Note: the PDK is modified. The flow below ran on IHP SG13G2 with a modified .lib file, in which the cells' delays, pin capacitances and power were randomly rescaled. The results are therefore not those of the original IHP SG13G2. The other PDK files (.lef, .gds, wire RC) are unchanged.

===== src/rtl/uart_pkg.sv =====
// -----------------------------------------------------------------------------
// uart_pkg
// Shared UART definitions used by the transmit serializer and the receive path:
// the frame state encoding and the default frame geometry.
//   UART_DATA_BITS  : payload bits per frame (8N1 by default)
//   UART_OVERSAMPLE : sample_tick pulses per bit period
//   uart_state_e    : IDLE / START / DATA / STOP frame states
// -----------------------------------------------------------------------------
package uart_pkg;

  localparam int UART_DATA_BITS  = 8;
  localparam int UART_OVERSAMPLE = 16;

  typedef enum logic [1:0] {
    ST_IDLE  = 2'd0,
    ST_START = 2'd1,
    ST_DATA  = 2'd2,
    ST_STOP  = 2'd3
  } uart_state_e;

endpackage


===== src/rtl/tx_bit_timer.sv =====
// -----------------------------------------------------------------------------
// tx_bit_timer
// Counts sample_tick pulses and flags the tick that closes a bit period.
// Ports:
//   clk       : clock
//   rst_n     : asynchronous active-low reset
//   i_clear   : hold the counter at zero (overrides ticks)
//   i_tick    : one-clk-wide oversample enable
//   o_bit_end : high on the tick that completes OVERSAMPLE ticks
// -----------------------------------------------------------------------------
module tx_bit_timer
  import uart_pkg::*;
#(
  parameter int OVERSAMPLE = UART_OVERSAMPLE
) (
  input  logic clk,
  input  logic rst_n,
  input  logic i_clear,
  input  logic i_tick,
  output logic o_bit_end
);

  localparam int               CNT_W = (OVERSAMPLE > 1) ? $clog2(OVERSAMPLE) : 1;
  localparam logic [CNT_W-1:0] LAST  = CNT_W'(OVERSAMPLE - 1);

  logic [CNT_W-1:0] r_cnt;
  logic             w_last;

  assign w_last    = (r_cnt == LAST);
  // A clear in the same cycle as a tick wins, so the tick is not counted.
  assign o_bit_end = i_tick & w_last & ~i_clear;

  always_ff @(posedge clk or negedge rst_n) begin
    if (!rst_n) begin
      r_cnt <= '0;
    end else if (i_clear) begin
      r_cnt <= '0;
    end else if (i_tick) begin
      r_cnt <= w_last ? '0 : r_cnt + CNT_W'(1);
    end
  end

endmodule


===== src/rtl/uart_tx_serializer.sv =====
// -----------------------------------------------------------------------------
// uart_tx_serializer
// Serializes one payload word per request into an 8N1 frame: start bit (0),
// DATA_BITS data bits LSB first, one stop bit (1). Bit timing comes from
// sample_tick, OVERSAMPLE ticks per bit.
// Ports:
//   clk         : clock, all state updates on rising edge
//   rst_n       : asynchronous active-low reset
//   sample_tick : one-clk-wide oversample enable
//   tx_data     : payload, sampled only on acceptance
//   tx_valid    : send request
//   tx_ready    : high only while idle
//   tx_out      : registered serial line, idle high
//   tx_done     : one-clk pulse as the frame completes
// -----------------------------------------------------------------------------
module uart_tx_serializer
  import uart_pkg::*;
#(
  parameter int DATA_BITS  = UART_DATA_BITS,
  parameter int OVERSAMPLE = UART_OVERSAMPLE
) (
  input  logic                 clk,
  input  logic                 rst_n,
  input  logic                 sample_tick,
  input  logic [DATA_BITS-1:0] tx_data,
  input  logic                 tx_valid,
  output logic                 tx_ready,
  output logic                 tx_out,
  output logic                 tx_done
);

  localparam int               IDX_W    = (DATA_BITS > 1) ? $clog2(DATA_BITS) : 1;
  localparam logic [IDX_W-1:0] LAST_IDX = IDX_W'(DATA_BITS - 1);

  uart_state_e          r_state;
  uart_state_e          w_state_nxt;
  logic [DATA_BITS-1:0] r_shift;
  logic [DATA_BITS-1:0] w_shift_nxt;
  logic [IDX_W-1:0]     r_bit_idx;
  logic [IDX_W-1:0]     w_bit_idx_nxt;
  logic                 r_tx_out;
  logic                 w_tx_out_nxt;
  logic                 r_tx_done;
  logic                 w_tx_done_nxt;
  logic                 w_timer_clr;
  logic                 w_bit_end;

  // Holding the timer clear throughout IDLE also clears it on the acceptance
  // edge, so the first tick counted is the one in the cycle after acceptance.
  assign w_timer_clr = (r_state == ST_IDLE);

  tx_bit_timer #(
    .OVERSAMPLE (OVERSAMPLE)
  ) u_bit_timer (
    .clk       (clk),
    .rst_n     (rst_n),
    .i_clear   (w_timer_clr),
    .i_tick    (sample_tick),
    .o_bit_end (w_bit_end)
  );

  assign tx_ready = (r_state == ST_IDLE);
  assign tx_out   = r_tx_out;
  assign tx_done  = r_tx_done;

  always_ff @(posedge clk or negedge rst_n) begin
    if (!rst_n) begin
      r_state   <= ST_IDLE;
      r_shift   <= '0;
      r_bit_idx <= '0;
      r_tx_out  <= 1'b1;
      r_tx_done <= 1'b0;
    end else begin
      r_state   <= w_state_nxt;
      r_shift   <= w_shift_nxt;
      r_bit_idx <= w_bit_idx_nxt;
      r_tx_out  <= w_tx_out_nxt;
      r_tx_done <= w_tx_done_nxt;
    end
  end

  // The line level for the next bit is decided here and registered, so tx_out
  // changes on the same edge as the state.
  always_comb begin
    w_state_nxt   = r_state;
    w_shift_nxt   = r_shift;
    w_bit_idx_nxt = r_bit_idx;
    w_tx_out_nxt  = r_tx_out;
    w_tx_done_nxt = 1'b0;
    case (r_state)
      ST_IDLE: begin
        w_tx_out_nxt = 1'b1;
        if (tx_valid) begin
          w_state_nxt   = ST_START;
          w_shift_nxt   = tx_data;
          w_bit_idx_nxt = '0;
          w_tx_out_nxt  = 1'b0;
        end
      end
      ST_START: begin
        if (w_bit_end) begin
          w_state_nxt  = ST_DATA;
          w_tx_out_nxt = r_shift[0];
        end
      end
      ST_DATA: begin
        if (w_bit_end) begin
          w_shift_nxt = r_shift >> 1;
          if (r_bit_idx == LAST_IDX) begin
            w_state_nxt   = ST_STOP;
            w_bit_idx_nxt = '0;
            w_tx_out_nxt  = 1'b1;
          end else begin
            w_bit_idx_nxt = r_bit_idx + IDX_W'(1);
            w_tx_out_nxt  = w_shift_nxt[0];
          end
        end
      end
      ST_STOP: begin
        if (w_bit_end) begin
          w_state_nxt   = ST_IDLE;
          w_tx_done_nxt = 1'b1;
        end
      end
      default: begin
        w_state_nxt  = ST_IDLE;
        w_tx_out_nxt = 1'b1;
      end
    endcase
  end

endmodule


===== config.mk =====
export PLATFORM = ihp-sg13g2
export DESIGN_NAME = uart_tx_serializer
export DESIGN_NICKNAME = d
export VERILOG_FILES = /design/src/rtl/uart_pkg.sv /design/src/rtl/tx_bit_timer.sv /design/src/rtl/uart_tx_serializer.sv
export SDC_FILE = /design/constraint.sdc
export NUM_CORES = 1
export LEC_CHECK = 0
export ABC_CLOCK_PERIOD_IN_PS = 1910
export CORE_AREA = 18 18 81 84
export DETAILED_ROUTE_END_ITERATION = 8
export DIE_AREA = 0 0 99 102
export DONT_BUFFER_PORTS = 1
export LIB_FILES = /design/modified/sg13g2_stdcell_typ_1p20V_25C.lib
export PLACE_DENSITY_LB_ADDON = 0.2
export SLEW_MARGIN = 0
export SYNTH_ARGS = -nofsm -noshare
export SYNTH_HDL_FRONTEND = slang
export SYNTH_SLANG_ARGS = --single-unit

===== constraint.sdc =====
create_clock -name clk -period 1.91 [get_ports clk]
set_input_delay 0.382 -clock clk [delete_from_list [all_inputs] [get_ports clk]]
set_output_delay 0.382 -clock clk [all_outputs]
set_load 0.03 [all_outputs]

===== ihp-sg13g2_excerpts/config.mk =====
# From ihp-sg13g2/config.mk (excerpt)
# A value set with ?= is a default, which the design's own settings replace.
export DONT_USE_CELLS += \
sg13g2_lgcp_1 \
sg13g2_sighold \
sg13g2_slgcp_1 \
sg13g2_dfrbp_2
export IO_PLACER_V ?= Metal2
export IO_PLACER_H ?= Metal3
export CORE_MARGIN ?= 17.5
export PLACE_DENSITY ?= 0.65
export MIN_ROUTING_LAYER    ?= Metal2
export MAX_ROUTING_LAYER    ?= Metal5

===== ihp-sg13g2_excerpts/tech.lef =====
# From ihp-sg13g2/lef/sg13g2_tech.lef (excerpt)
LAYER Metal2
  TYPE ROUTING ;
  DIRECTION VERTICAL ;
  PITCH 0.48 ;
  WIDTH 0.20 ;
END Metal2
LAYER Metal3
  TYPE ROUTING ;
  DIRECTION HORIZONTAL ;
  PITCH 0.42 ;
  WIDTH 0.20 ;
END Metal3
LAYER Metal4
  TYPE ROUTING ;
  DIRECTION VERTICAL ;
  PITCH 0.48 ;
  WIDTH 0.20 ;
END Metal4
LAYER Metal5
  TYPE ROUTING ;
  DIRECTION HORIZONTAL ;
  PITCH 0.42 ;
  WIDTH 0.20 ;
END Metal5
# From ihp-sg13g2/lef/sg13g2_stdcell.lef (excerpt)
SITE CoreSite
  CLASS CORE ;
  SIZE 0.48 BY 3.78 ;
END CoreSite

===== ihp-sg13g2_excerpts/setRC.tcl =====
# From ihp-sg13g2/setRC.tcl (excerpt)
# Resistance in kohm and capacitance in pF, per um of wire. Final timing uses extracted values instead.
set_layer_rc -layer Metal2 -resistance 2.53519E-03 -capacitance 1.69121E-04
set_layer_rc -layer Metal3 -resistance 1.54329E-03 -capacitance 1.82832E-04
set_layer_rc -layer Metal4 -resistance 6.31424E-04 -capacitance 1.66454E-04
set_layer_rc -layer Metal5 -resistance 6.84051E-04 -capacitance 8.57431E-05
set_wire_rc -signal -resistance 2.07259E-03 -capacitance 1.73072E-04
set_wire_rc -clock -resistance 2.48603E-03 -capacitance 1.44812E-04

===== ihp-sg13g2_excerpts/modified/cells.lib =====
/* modified .lib: these are not the original PDK's values */
/* An excerpt, not the whole library; the values are the modified ones that the flow read. It holds,
   for a selection of cell families, the type with the most instances after synthesis of the first
   run. It also covers part of the worst setup path after layout of the first run. Delay tables are
   given for some arcs of that path, cut to the rows and columns near its slews and loads. Of an
   arc's conditions, only those that set its delay on the path are kept. The other tables are
   samples, cut to their first index points. Everything else is left out. */
/* /design/modified/sg13g2_stdcell_typ_1p20V_25C.lib (modified) */
library (sg13g2_stdcell_typ_1p20V_25C) {
  delay_model : table_lookup;
  capacitive_load_unit (1,pf);
  leakage_power_unit : "1pW";
  time_unit : "1ns";
  voltage_unit : "1V";
  nom_voltage : 1.2;
  power_lut_template (POWER_7x7ds1) {
    variable_1 : input_transition_time;
    variable_2 : total_output_net_capacitance;
  }
  lu_table_template (TIMING_DELAY_7x7ds1) {
    variable_1 : input_net_transition;
    variable_2 : total_output_net_capacitance;
  }
  power_lut_template (passive_POWER_7x1ds1) {
    variable_1 : input_transition_time;
  }
  cell (sg13g2_a221oi_1) {
    area : 14.5152;
    cell_leakage_power : 107.342;
    pin (Y) {
      direction : "output";
      function : "!((A1*A2)+(B1*B2)+C1)";
      timing () {
        related_pin : "B1";
        timing_sense : negative_unate;
        timing_type : combinational;
        when : "(A1 * !A2 * B2 * !C1)";
        cell_rise (TIMING_DELAY_7x7ds1) {
          index_1 ("0.0186, 0.0966");
          index_2 ("0.001, 0.0234");
          values ( \
            "0.0868464, 0.269571", \
            "0.111116, 0.296615" \
          );
        }
      }
      internal_power () {
        related_pin : "C1";
        rise_power (POWER_7x7ds1) {
          index_1 ("0.0186, 0.0966");
          index_2 ("0.001, 0.0234, 0.039");
          values ( \
            "0.0030732, 0.00333087, 0.00333172", \
            "0.00295504, 0.00313379, 0.00316231" \
          );
        }
      }
    }
    pin (A1) {
      direction : "input";
      capacitance : 0.00269956;
      rise_capacitance : 0.00267654;
      fall_capacitance : 0.00272258;
    }
    pin (A2) {
      direction : "input";
      capacitance : 0.00273225;
      rise_capacitance : 0.00277619;
      fall_capacitance : 0.00268831;
    }
    pin (B1) {
      direction : "input";
      capacitance : 0.00266132;
      rise_capacitance : 0.00265375;
      fall_capacitance : 0.00266889;
    }
    pin (B2) {
      direction : "input";
      capacitance : 0.00274874;
      rise_capacitance : 0.00280758;
      fall_capacitance : 0.00268991;
    }
    pin (C1) {
      direction : "input";
      capacitance : 0.00259887;
      rise_capacitance : 0.00266937;
      fall_capacitance : 0.00252837;
    }
  }
  cell (sg13g2_and4_1) {
    area : 14.5152;
    cell_leakage_power : 121.527;
    pin (X) {
      direction : "output";
      function : "(A*B*C*D)";
      timing () {
        related_pin : "A";
        timing_sense : positive_unate;
        timing_type : combinational;
        cell_rise (TIMING_DELAY_7x7ds1) {
          index_1 ("0.0186, 0.0966");
          index_2 ("0.001, 0.0234");
          values ( \
            "0.105818, 0.182885", \
            "0.13379, 0.211494" \
          );
        }
      }
    }
    pin (A) {
      direction : "input";
      capacitance : 0.002038;
      rise_capacitance : 0.0020265;
      fall_capacitance : 0.0020495;
    }
    pin (B) {
      direction : "input";
      capacitance : 0.00214638;
      rise_capacitance : 0.00217602;
      fall_capacitance : 0.00211673;
    }
    pin (C) {
      direction : "input";
      capacitance : 0.00214242;
      rise_capacitance : 0.00218007;
      fall_capacitance : 0.00210477;
    }
    pin (D) {
      direction : "input";
      capacitance : 0.00214927;
      rise_capacitance : 0.00219504;
      fall_capacitance : 0.00210349;
    }
  }
  cell (sg13g2_buf_1) {
    area : 7.2576;
    pin (X) {
      direction : "output";
      function : "A";
      timing () {
        related_pin : "A";
        timing_sense : positive_unate;
        timing_type : combinational;
        cell_rise (TIMING_DELAY_7x7ds1) {
          index_1 ("0.0186, 0.0966");
          index_2 ("0.039, 0.0648, 0.108");
          values ( \
            "0.136646, 0.198504, 0.301833", \
            "0.165872, 0.227633, 0.331121" \
          );
        }
      }
    }
    pin (A) {
      direction : "input";
      capacitance : 0.00276134;
      rise_capacitance : 0.00279713;
      fall_capacitance : 0.00272554;
    }
  }
  cell (sg13g2_buf_8) {
    area : 23.5872;
    cell_leakage_power : 429.468;
    pin (X) {
      direction : "output";
      function : "A";
    }
    pin (A) {
      direction : "input";
      capacitance : 0.0104503;
      rise_capacitance : 0.0106248;
      fall_capacitance : 0.0102757;
    }
  }
  cell (sg13g2_dfrbpq_1) {
    area : 48.9888;
    cell_leakage_power : 316.52;
    pin (Q) {
      direction : "output";
      function : "IQ";
      timing () {
        related_pin : "CLK";
        timing_sense : non_unate;
        timing_type : rising_edge;
        cell_fall (TIMING_DELAY_7x7ds1) {
          index_1 ("0.0186, 0.0966");
          index_2 ("0.001, 0.0234, 0.039");
          values ( \
            "0.158914, 0.215392, 0.251043", \
            "0.197651, 0.254259, 0.290051" \
          );
        }
      }
    }
    pin (CLK) {
      direction : "input";
      capacitance : 0.00326822;
      rise_capacitance : 0.00350383;
      fall_capacitance : 0.00299334;
      internal_power () {
        rise_power (passive_POWER_7x1ds1) {
          index_1 ("0.0186, 0.0966");
          values ( \
            "0.00806416, 0.00778216" \
          );
        }
      }
    }
    pin (D) {
      direction : "input";
      capacitance : 0.00167515;
      rise_capacitance : 0.00166325;
      fall_capacitance : 0.00168707;
    }
    pin (RESET_B) {
      direction : "input";
      capacitance : 0.00600226;
      rise_capacitance : 0.00601398;
      fall_capacitance : 0.00599249;
    }
    ff (IQ,IQN) {
      clear : "RESET_B'";
      clocked_on : "CLK";
      next_state : "D";
    }
  }
  cell (sg13g2_inv_1) {
    area : 5.4432;
    cell_leakage_power : 59.223;
    pin (Y) {
      direction : "output";
      function : "!(A)";
      timing () {
        related_pin : "A";
        timing_sense : negative_unate;
        timing_type : combinational;
        cell_rise (TIMING_DELAY_7x7ds1) {
          index_1 ("0.0186, 0.0966");
          index_2 ("0.001, 0.0234");
          values ( \
            "0.0246776, 0.101876", \
            "0.0478001, 0.152855" \
          );
        }
      }
    }
    pin (A) {
      direction : "input";
      capacitance : 0.00263805;
      rise_capacitance : 0.00268566;
      fall_capacitance : 0.00259045;
    }
  }
  cell (sg13g2_mux2_1) {
    area : 18.144;
    cell_leakage_power : 128.096;
    pin (X) {
      direction : "output";
      function : "(!S*A0)+(S*A1)";
      timing () {
        related_pin : "A0";
        timing_sense : positive_unate;
        timing_type : combinational;
        cell_rise (TIMING_DELAY_7x7ds1) {
          index_1 ("0.0186, 0.0966, 0.174");
          index_2 ("0.001, 0.0234, 0.039");
          values ( \
            "0.0505456, 0.0957274, 0.124127", \
            "0.0732667, 0.118661, 0.147123", \
            "0.0887282, 0.134694, 0.163247" \
          );
        }
      }
    }
    pin (A0) {
      direction : "input";
      capacitance : 0.00311422;
      rise_capacitance : 0.00316177;
      fall_capacitance : 0.00306665;
    }
    pin (A1) {
      direction : "input";
      capacitance : 0.00323076;
      rise_capacitance : 0.00327813;
      fall_capacitance : 0.0031834;
    }
    pin (S) {
      direction : "input";
      capacitance : 0.00565635;
      rise_capacitance : 0.00570818;
      fall_capacitance : 0.00560451;
    }
  }
  cell (sg13g2_nand2_2) {
    area : 10.8864;
    pin (Y) {
      direction : "output";
      function : "!(A*B)";
      timing () {
        related_pin : "B";
        timing_sense : negative_unate;
        timing_type : combinational;
        cell_fall (TIMING_DELAY_7x7ds1) {
          index_1 ("0.174, 0.3294");
          index_2 ("0.001, 0.0468");
          values ( \
            "0.0686045, 0.195652", \
            "0.0848146, 0.245896" \
          );
        }
      }
    }
    pin (A) {
      direction : "input";
      capacitance : 0.00564754;
      rise_capacitance : 0.00574106;
      fall_capacitance : 0.00555402;
    }
    pin (B) {
      direction : "input";
      capacitance : 0.00577026;
      rise_capacitance : 0.00601183;
      fall_capacitance : 0.00552869;
    }
  }
  cell (sg13g2_nand3_1) {
    area : 9.072;
    cell_leakage_power : 47.9516;
    pin (Y) {
      direction : "output";
      function : "!(A*B*C)";
    }
    pin (A) {
      direction : "input";
      capacitance : 0.00290857;
      rise_capacitance : 0.0029449;
      fall_capacitance : 0.00287224;
    }
    pin (B) {
      direction : "input";
      capacitance : 0.00303958;
      rise_capacitance : 0.00314606;
      fall_capacitance : 0.00293311;
    }
    pin (C) {
      direction : "input";
      capacitance : 0.00300896;
      rise_capacitance : 0.00313125;
      fall_capacitance : 0.00288667;
    }
  }
  cell (sg13g2_nor2_1) {
    area : 7.2576;
    cell_leakage_power : 58.0465;
    pin (Y) {
      direction : "output";
      function : "!(A+B)";
      internal_power () {
        related_pin : "B";
        rise_power (POWER_7x7ds1) {
          index_1 ("0.0186, 0.0966");
          index_2 ("0.001, 0.0234, 0.039");
          values ( \
            "0.00133116, 0.00158014, 0.00158163", \
            "0.00128145, 0.00142919, 0.00145036" \
          );
        }
      }
    }
    pin (A) {
      direction : "input";
      capacitance : 0.00322312;
      rise_capacitance : 0.00319291;
      fall_capacitance : 0.00325333;
    }
    pin (B) {
      direction : "input";
      capacitance : 0.0030942;
      rise_capacitance : 0.00317234;
      fall_capacitance : 0.00301606;
    }
  }
  cell (sg13g2_nor2b_2) {
    area : 12.7008;
    pin (Y) {
      direction : "output";
      function : "!(A+!B_N)";
      timing () {
        related_pin : "B_N";
        timing_sense : positive_unate;
        timing_type : combinational;
        cell_fall (TIMING_DELAY_7x7ds1) {
          index_1 ("0.0186, 0.0966");
          index_2 ("0.001, 0.0468");
          values ( \
            "0.0574407, 0.106417", \
            "0.0876088, 0.137446" \
          );
        }
      }
    }
    pin (A) {
      direction : "input";
      capacitance : 0.00601195;
      rise_capacitance : 0.00617766;
      fall_capacitance : 0.00584625;
    }
    pin (B_N) {
      direction : "input";
      capacitance : 0.0028413;
      rise_capacitance : 0.00288852;
      fall_capacitance : 0.00279408;
    }
  }
  cell (sg13g2_o21ai_1) {
    area : 9.072;
    cell_leakage_power : 105.111;
    pin (Y) {
      direction : "output";
      function : "!((A1+A2)*B1)";
      timing () {
        related_pin : "A1";
        timing_sense : negative_unate;
        timing_type : combinational;
        cell_rise (TIMING_DELAY_7x7ds1) {
          index_1 ("0.0186, 0.0966");
          index_2 ("0.001, 0.0234");
          values ( \
            "0.05481, 0.183374", \
            "0.0781856, 0.209946" \
          );
        }
      }
    }
    pin (A1) {
      direction : "input";
      capacitance : 0.00323669;
      rise_capacitance : 0.00332561;
      fall_capacitance : 0.00314776;
    }
    pin (A2) {
      direction : "input";
      capacitance : 0.00320698;
      rise_capacitance : 0.00338644;
      fall_capacitance : 0.00302751;
    }
    pin (B1) {
      direction : "input";
      capacitance : 0.00308124;
      rise_capacitance : 0.00316764;
      fall_capacitance : 0.00299485;
    }
  }
  cell (sg13g2_or3_1) {
    area : 12.7008;
    cell_leakage_power : 84.1269;
    pin (X) {
      direction : "output";
      function : "(A+B+C)";
      timing () {
        related_pin : "A";
        timing_sense : positive_unate;
        timing_type : combinational;
        cell_rise (TIMING_DELAY_7x7ds1) {
          index_1 ("0.0186, 0.0966");
          index_2 ("0.001, 0.0234, 0.039");
          values ( \
            "0.0445439, 0.0912159, 0.121376", \
            "0.072755, 0.119699, 0.149831" \
          );
        }
      }
    }
    pin (A) {
      direction : "input";
      capacitance : 0.00254235;
      rise_capacitance : 0.00255271;
      fall_capacitance : 0.00253199;
    }
    pin (B) {
      direction : "input";
      capacitance : 0.00247708;
      rise_capacitance : 0.00251309;
      fall_capacitance : 0.00244106;
    }
    pin (C) {
      direction : "input";
      capacitance : 0.00235502;
      rise_capacitance : 0.0024494;
      fall_capacitance : 0.00226064;
    }
  }
  cell (sg13g2_xnor2_1) {
    area : 14.5152;
    cell_leakage_power : 159.709;
    pin (Y) {
      direction : "output";
      function : "!(A^B)";
      timing () {
        related_pin : "A";
        timing_sense : non_unate;
        timing_type : combinational;
        cell_rise (TIMING_DELAY_7x7ds1) {
          index_1 ("0.0186, 0.0966");
          index_2 ("0.001, 0.0234");
          values ( \
            "0.042429, 0.145404", \
            "0.0639115, 0.170495" \
          );
        }
      }
    }
    pin (A) {
      direction : "input";
      capacitance : 0.0069148;
      rise_capacitance : 0.00695563;
      fall_capacitance : 0.00687398;
    }
    pin (B) {
      direction : "input";
      capacitance : 0.00625862;
      rise_capacitance : 0.00628482;
      fall_capacitance : 0.00623242;
    }
  }
}

(results with the modified .lib)
-- After elaboration in Yosys (flattened, before gate mapping)
Index checks and enable logic that the tools add are counted.
- word-level logic and storage cells: 51
- bits in latches: 0
- input port bits: 12
- ROM bits: 0
- output and inout port bits: 3
- RAM bits: 0
- memories: 0
- register bits: 19
- $add $sub $neg: 2
- divide/modulo/power cells: 0
- reduce and logical (&&, ||, !) cells: 7
- $lt $le $gt $ge: 0
- bitwise operators: 3
- shifts and indexed selects: 0
- multiplexer cells: 23
- eq/ne operators: 10
- multipliers: 0
- operators with widths (cell ; count):
    8-bit two-way mux ; 2
    8-bit case mux with 2 select lines ; 1
    4-bit two-way mux ; 3
    2-bit two-way mux ; 5
    3-bit two-way mux ; 3
    2-bit case mux with 4 select lines ; 1
    1-bit two-way mux ; 6
    2-bit by 1-bit inequality test with 1-bit output (second input constant) ; 3
    3-bit case mux with 2 select lines ; 1
    3-bit AND reduction ; 2
    5-bit AND reduction ; 1
    4-bit by 1-bit adder with 4-bit output (second input constant) ; 1
    2-bit equality test (second input constant) ; 2
    4-bit equality test (second input constant) ; 1
    2-bit inequality test (second input constant) ; 2
    2-bit nonzero test ; 2
    3-bit by 1-bit adder with 3-bit output (second input constant) ; 1
    3-bit equality test (second input constant) ; 1
    1-bit case mux with 3 select lines ; 1
    3-bit nonzero test ; 1
    1-bit AND ; 2
    2-bit by 1-bit equality test with 1-bit output (second input constant) ; 1
    2-bit logical NOT ; 1
    1-bit NOT ; 1

-- Logic depth before layout (Yosys ltp)
Gate-level depths: netlist of the first run.
- word-level depth: 5
- mapped depth: 6

-- Modules after synthesis
Synthesis of the first run repeated with hierarchy kept, for this count alone.
- cell total of the unflattened synthesis: 92
- area total of the unflattened synthesis: 1701.9 µm²
- by module, submodules not included (module ; times used ; cells each ; area each (µm²)):
    uart_tx_serializer ; 1 ; 75 ; 1375.3
    tx_bit_timer ; 1 ; 17 ; 326.6

-- Worst setup path before layout of the first run
Ideal clock, no wire load.
- path kind: input to register
- start point: input sample_tick
- end point: register r_shift[1]
- setup time: 140 ps
- data required time: 1770 ps
- arrival: 945 ps
- path buffers: 2
- stages on the path: 6
- path slack: 825 ps
- path through: and4_1 buf_2 and3_2 buf_8 nor2b_2 a221oi_1
- word-level cells in the longest chain between the ends: 4
- ends and longest elaborated chain (item ; line ; RTL):
    start, declared ; uart_tx_serializer.sv:24 ; input logic sample_tick,
    1-bit AND (2 in series) ; tx_bit_timer.sv:31 ; assign o_bit_end = i_tick & w_last & ~i_clear;
    2-bit by 1-bit inequality test with 1-bit output (no line) ; n/a ;
    3-bit AND reduction (no line) ; n/a ;
    end signal, assigned ; uart_tx_serializer.sv:75 ; r_shift <= w_shift_nxt;
    end, declared ; uart_tx_serializer.sv:37 ; logic [DATA_BITS-1:0] r_shift;
No other way between the ends.
A chain may end at the register's enable or synchronous reset.

-- Worst setup path in the final report of the first run
- start point: register r_state[0]
- end point: register r_shift[0]
- word-level cells in the longest chain between the ends: 5
- elaborated cells between the ends (all ways): 9
- classes of those cells: eq/ne: 3; mux: 1; bitwise: 2; reduce/logical: 3
- ends and longest elaborated chain (item ; line ; RTL):
    start, declared ; uart_tx_serializer.sv:35 ; uart_state_e r_state;
    start signal, assigned ; uart_tx_serializer.sv:74 ; r_state <= w_state_nxt;
    2-bit logical NOT ; uart_tx_serializer.sv:50, uart_tx_serializer.sv:90 ;
    1-bit NOT ; tx_bit_timer.sv:31 ;
    1-bit AND ; tx_bit_timer.sv:31 ;
    2-bit by 1-bit inequality test with 1-bit output (no line) ; n/a ;
    3-bit AND reduction (no line) ; n/a ;
Several ways; a longest one is shown, not always the timed one.

-- Cells and area after synthesis of the first run, for the excerpt's cell types
- cells by type (cell type ; count ; total area (µm²)):
    dfrbpq_1 ; 19 ; 930.8
    nor2_1 ; 14 ; 101.6
    inv_1 ; 11 ; 59.9
    a221oi_1 ; 10 ; 145.2
    mux2_1 ; 4 ; 72.6
    xnor2_1 ; 3 ; 43.5
    nand3_1 ; 3 ; 27.2
    o21ai_1 ; 2 ; 18.1
    buf_8 ; 1 ; 23.6
    and4_1 ; 1 ; 14.5
    nor2b_2 ; 1 ; 12.7
    or3_1 ; 1 ; 12.7
    nand2_2 ; 1 ; 10.9
    other types (12) ; 19 ; 199.5
    total ; 90 ; 1672.8

-- Cell delays on the worst setup path of the routed design of the first run
Loads are pin plus wire capacitance. Wire resistance can move a delay away from a plain table lookup.
- path kind: register to register
- clock arrival at the launching flip-flop: 0.1675 ns
- arcs (cell type ; timing arc ; edges ; wire delay to the input (ns) ; input slew (ns) ; output load (pF) ; cell delay (ns) ; arrival at the output (ns)):
    dfrbpq_1 ; CLK->Q ; rise->fall ; 0.0000 ; 0.0498 ; 0.0339 ; 0.2547 ; 0.4222
    nor2_2 ; A->Y ; fall->rise ; 0.0004 ; 0.1125 ; 0.0080 ; 0.0729 ; 0.4955
    buf_1 ; A->X ; rise->rise ; 0.0001 ; 0.0489 ; 0.0652 ; 0.2100 ; 0.7056
    nand2_2 ; B->Y ; rise->fall ; 0.0006 ; 0.2318 ; 0.0070 ; 0.0929 ; 0.7991
    nor2b_2 ; B_N->Y ; fall->fall ; 0.0001 ; 0.0545 ; 0.0202 ; 0.0919 ; 0.8911
    buf_1 ; A->X ; fall->fall ; 0.0002 ; 0.0390 ; 0.0256 ; 0.1045 ; 0.9958
    a221oi_1 ; B1->Y ; fall->rise ; 0.0003 ; 0.0735 ; 0.0039 ; 0.1281 ; 1.1242
- arrival: 1.1242 ns
- data required time: 1.9368 ns
- path slack: 0.8125 ns

(results with the modified .lib)
==> results of run 1 <==
==> worst max-delay path: cells and delay by family (launching register included) <==
kind | cells | cell delay [ps]
AO/OA/AOI/OAI | 1 | 130
buffers and inverters | 2 | 310
flip-flops | 1 | 250
AND/OR/NAND/NOR | 3 | 250
==> logic make-up after synthesis <==
kind of cell              share of synthesized area [%]
buffers and inverters                              5.53
and+or+nand+nor                                    17.1
DFF                                                55.6
xor gates and xnor gates                           4.34
AOI/OAI and AO/OA                                  13.0
muxes                                              4.34
==> power by group <==
| group | switching (µW) | internal (µW) |
|---|---|---|
| registers | 70.0 | 562 |
| clock network | 92.7 | 39.8 |
| logic | 116 | 83.1 |
| total | 278 | 685 |
==> synth_stat cells (all sizes together) <==
library cell,count,share of area [%]
a21o,2,1.5
a21oi,2,1.1
a221oi,10,8.7
a22oi,1,0.65
and2,1,0.54
and3,1,0.76
and4,1,0.87
buf,2,2.0
dfrbpq,19,56
inv,11,3.6
mux2,4,4.3
nand2,4,2.0
nand2b,1,0.54
nand3,3,1.6
nand3b,2,1.5
nor2,15,6.7
nor2b,3,1.8
o21ai,2,1.1
or3,1,0.76
xnor2,3,2.6
xor2,2,1.7
==> final cells by class <==
type                            count  area (µm²)  share of cell area [%]
Sequential cell                    19         931                    54.0
Multi-Input combinational cell     58         650                    37.7
Inverter                           11        59.9                    3.47
Clock buffer                        6        54.4                    3.16
Timing Repair Buffer                4        29.0                    1.68
==> worst min path at each step <==
| stage | from | cells past startpoint | endpoint | slack (ps) |
|---|---|---|---|---|
| 4_1_cts | tx_out | 1 | tx_out | 300 |
| 2_1_floorplan | tx_out | 1 | tx_out | 270 |
| 3_5_place_dp | tx_out | 1 | tx_out | 280 |
| 6_report | tx_out | 1 | tx_out | 290 |
| 5_1_grt | tx_data[7] | 1 | r_shift[7] | 280 |
| 3_3_place_gp | tx_out | 1 | tx_out | 280 |
==> stage by stage <==
step / cell area, µm² / hold slack [ps]
6_report: 1720 / 289
3_5_place_dp: 1670 / 280
4_1_cts: 1720 / 296
3_3_place_gp: 1670 / 281
5_1_grt: 1720 / 281
2_1_floorplan: 1670 / 268
==> sequential cells by signal, summed over array words and instances (netlist names) <==
signal	cells
tx_done	1
u_bit_timer.r_cnt	4
r_shift	8
r_state	2
tx_out	1
r_bit_idx	3
==> per-layer routing <==
| metal | global-route usage [%] | share of wire (%) |
|---|---|---|
| Metal5 | 0 | 0 |
| Metal4 | 0 | 1.0 |
| Metal3 | 6.54 | 49 |
| Metal2 | 9.45 | 50 |
==> metrics.csv, run 1 <==
metric,value,unit
status,"complete, no violations",
fillers,252,
drc,0,
final_layout_size_suffix_gt1_share,10.2,%
fin_crit,1100,ps
final-hold-violation-count,0,
crit_chain,nor2_2 > buf_1 > nand2_2 > nor2b_2 > buf_1 > a221oi_1,
critPathSlowestCell,dfrbpq_1,
seq_area_frac_synth,55.6,%
max_slew_margin,90.8,%
ys_warn_count,1,
cts_tree,built,
vias,637,
postCtsSetupRepairBufs,0,
ctsHoldBuffers,0,
start_util,41.7,%
grt_antenna_before_repair,0,
track_usage,3.93,%
clock_latency,170,ps
setup_slack,813,ps
clk_pin_slew,50,ps
cp-startpoint,r_state[0],
r2r_end,r_shift[0],
pin_count,15,
grt_pass1_wl,4100,µm
p_total,963,µW
final_antenna_net_count,0,
grt_pass1_vias,691,
core,0.00401,mm²
fanout_violations,0,
cts_resized,0,
r2r_start,r_state[0],
mostFrequentLayoutCells,"dfrbpq_1 (19), nor2_1 (14), inv_1 (11), a221oi_1 (10), buf_2 (6)",
wl_metal4,25,µm
layout_commonest_cell,dfrbpq_1,
clock_sinks,19,
fin_crit_sh,57.5,%
drv_cap,0,
cp-endpoint,r_shift[0],
grt_max_degree,20,
antenna_cells,0,
port_buffers,0,
ir_drop,0.00312,V
tapCellCount,0,
synthesis.nets,102,
critPathArrivalTime,1120,ps
dpl.hpwl,1840,µm
final_nets,111,
die_width,99,µm
synth_cells,90,
crit_top_cell,buf_1,
finalClockSkew,3.83,ps
drt_first_iter_violations,52,
r2r_cells,6,
die_y,102,µm
rsz0062_at_grt,false,
cts_max_level,2,
fin_setup_tns,0,ps
place.gp.congestion,0.485,
yosys_register_bits,19,
r2r_setup_slack,810,ps
drv_slew,0,
powerDensity,559,mW/mm²
syn_area,0.00167,mm²
final_util,43.0,%
tightest_slew,232,ps
cp_max_fo,8,
cp-start-kind,flip-flop,
area_growth,3.04,%
clockBufferDepth,2,
die_area,0.0101,mm²
synth_cell_type_count,25,
fmax,911,MHz
overflow,0,
p_leak,0.0972,µW
cts_buffers,5,
rows,17,
wl_per_cell,25.1,µm
cts-root-buf,buf_2,
worstSetupPathType,flip-flop to flip-flop,
setup_violations,0,
final_cells,98,
placed_cells,92,
drtPass1Iterations,4,
cpPeakStageDelay,250,ps
end_kind,flip-flop,
route.metal3.wl,1200,µm
drt-total-wl,2460,µm
vias_per_cell,6.50,
avgSynthCellArea,18.6,µm²
hold_path_class,flip-flop to flip-flop,
required,1940,ps
wl_metal2,1230,µm
dp_worst_setup_slack,729,ps
Note: power is estimated with default switching activity, not from simulation.
==> inputs of run 2 (changes only) <==
ABC_CLOCK_PERIOD_IN_PS = 1000   (was 1910)
clock period = 1 ns   (was 1.91 ns; I/O delays follow)
(results with the modified .lib)
==> metrics.csv, run 2 (same netlist as run 1, synthesis figures left out) <==
metric,value,unit
rows,17,
wl_metal4,38,µm
cts_buffers,5,
die_width,99,µm
final_nets,113,
drc,0,
clock_latency,170,ps
clockBufferDepth,2,
drv_cap,0,
fmax,1100,MHz
clock_sinks,19,
final_antenna_net_count,0,
mostFrequentLayoutCells,"dfrbpq_1 (18), nor2_1 (14), inv_1 (11), a221oi_1 (10), buf_2 (7)",
p_leak,0.0977,µW
rsz0062_at_grt,false,
vias_per_cell,6.22,
fin_crit_sh,90.8,%
cp-start-kind,flip-flop,
status,"complete, no violations",
place.gp.congestion,0.500,
final-hold-violation-count,0,
finalClockSkew,5.06,ps
ir_drop,0.00545,V
cts_tree,built,
track_usage,3.82,%
cts-root-buf,buf_2,
drt_first_iter_violations,57,
die_y,102,µm
final_layout_size_suffix_gt1_share,12.0,%
wl_metal2,1240,µm
end_kind,primary output,
start_util,41.7,%
grt_antenna_before_repair,0,
antenna_cells,0,
drt-total-wl,2440,µm
reg_top3,"r_shift x8, u_bit_timer.r_cnt x4, r_bit_idx x3",
largest_reg_flops,8,
final_util,43.4,%
required,800,ps
wl_per_cell,24.4,µm
worstSetupPathType,flip-flop to primary output,
clk_pin_slew,50,ps
powerDensity,1060,mW/mm²
grt_pass1_wl,4000,µm
top_register,r_shift,
dpl.hpwl,1830,µm
tapCellCount,0,
fin_crit,908,ps
area_growth,4.12,%
layout_commonest_cell,dfrbpq_1,
cp_max_fo,8,
drtPass1Iterations,4,
cts_max_level,2,
vias,622,
fanout_violations,0,
route.metal3.wl,1160,µm
grt_max_degree,20,
setup_violations,0,
max_slew_margin,93.4,%
tightest_slew,165,ps
postCtsSetupRepairBufs,0,
top_layer,Metal4,
grt_pass1_vias,673,
fin_setup_tns,0,ps
core,0.00401,mm²
pin_count,15,
hold_path_class,input port to flip-flop,
overflow,0,
die_area,0.0101,mm²
drv_slew,0,
port_buffers,0,
critPathArrivalTime,710,ps
[run 2: cell count changes in the layout (fill, tap and decap cells not counted)]
cell,delta
dfrbpq_2,+1
buf_2,+1
dfrbpq_1,-1
buf_1,+1
[run 2: power breakdown]
part	total (µW)	internal (µW)	switching, µW
clock	254	76.1	178
sequential	1210	1080	136
combinational	383	162	221
[run 2: final timing paths]
kind                               to            startpoint  cells past startpoint  slack, ps
min in group asynchronous  r_shift[4]                 rst_n                      0        130
hold / removal             r_shift[7]            tx_data[7]                      1        120
setup / recovery             tx_ready            r_state[0]                      2         90
max in group asynchronous     tx_done                 rst_n                      0        850
hold reg to reg                tx_out                tx_out                      1        290
setup reg to reg               tx_out  u_bit_timer.r_cnt[0]                      5         90
[run 2: final cells by class]
type	count	area (µm²)
fillers	246	2270
flip-flops and latches	19	933
inverters	11	59.9
multi-input cells	58	650
clock buffers	6	54.4
repair buffers	6	45.4
[run 2: per-stage QoR]
stage	instances	total power, µW	instance area, µm²	worst slack [ps]	hold slack (ps)
6_report	100	1850	1740	92.4	121
5_1_grt	100	1990	1740	17.6	98.0
4_1_cts	100	1870	1740	33.4	112
3_5_place_dp	94	1610	1680	82.6	280
3_3_place_gp	94	1610	1680	67.7	276
2_1_floorplan	90	1500	1670	81.6	268
[run 2: repair_timing]
| action | in CTS | in global routing |
|---|---|---|
| endpoints found under the setup margin | 0 | 6 |
| hold buffers | 0 | 0 |
| resized for setup | 0 | 2 |
[run 2: worst max-delay path, cell delays in order (launching register included)]
cell and delay (ps):
dfrbpq_1 270, nor2_2 120, buf_2 150
[run 2: per-layer routing]
metal / vias to the layer above / GRT usage, %
Metal1: 346 / -
Metal2: 270 / 9.21
Metal3: 6 / 6.32
Metal4: 0 / 0
Metal5: - / 0
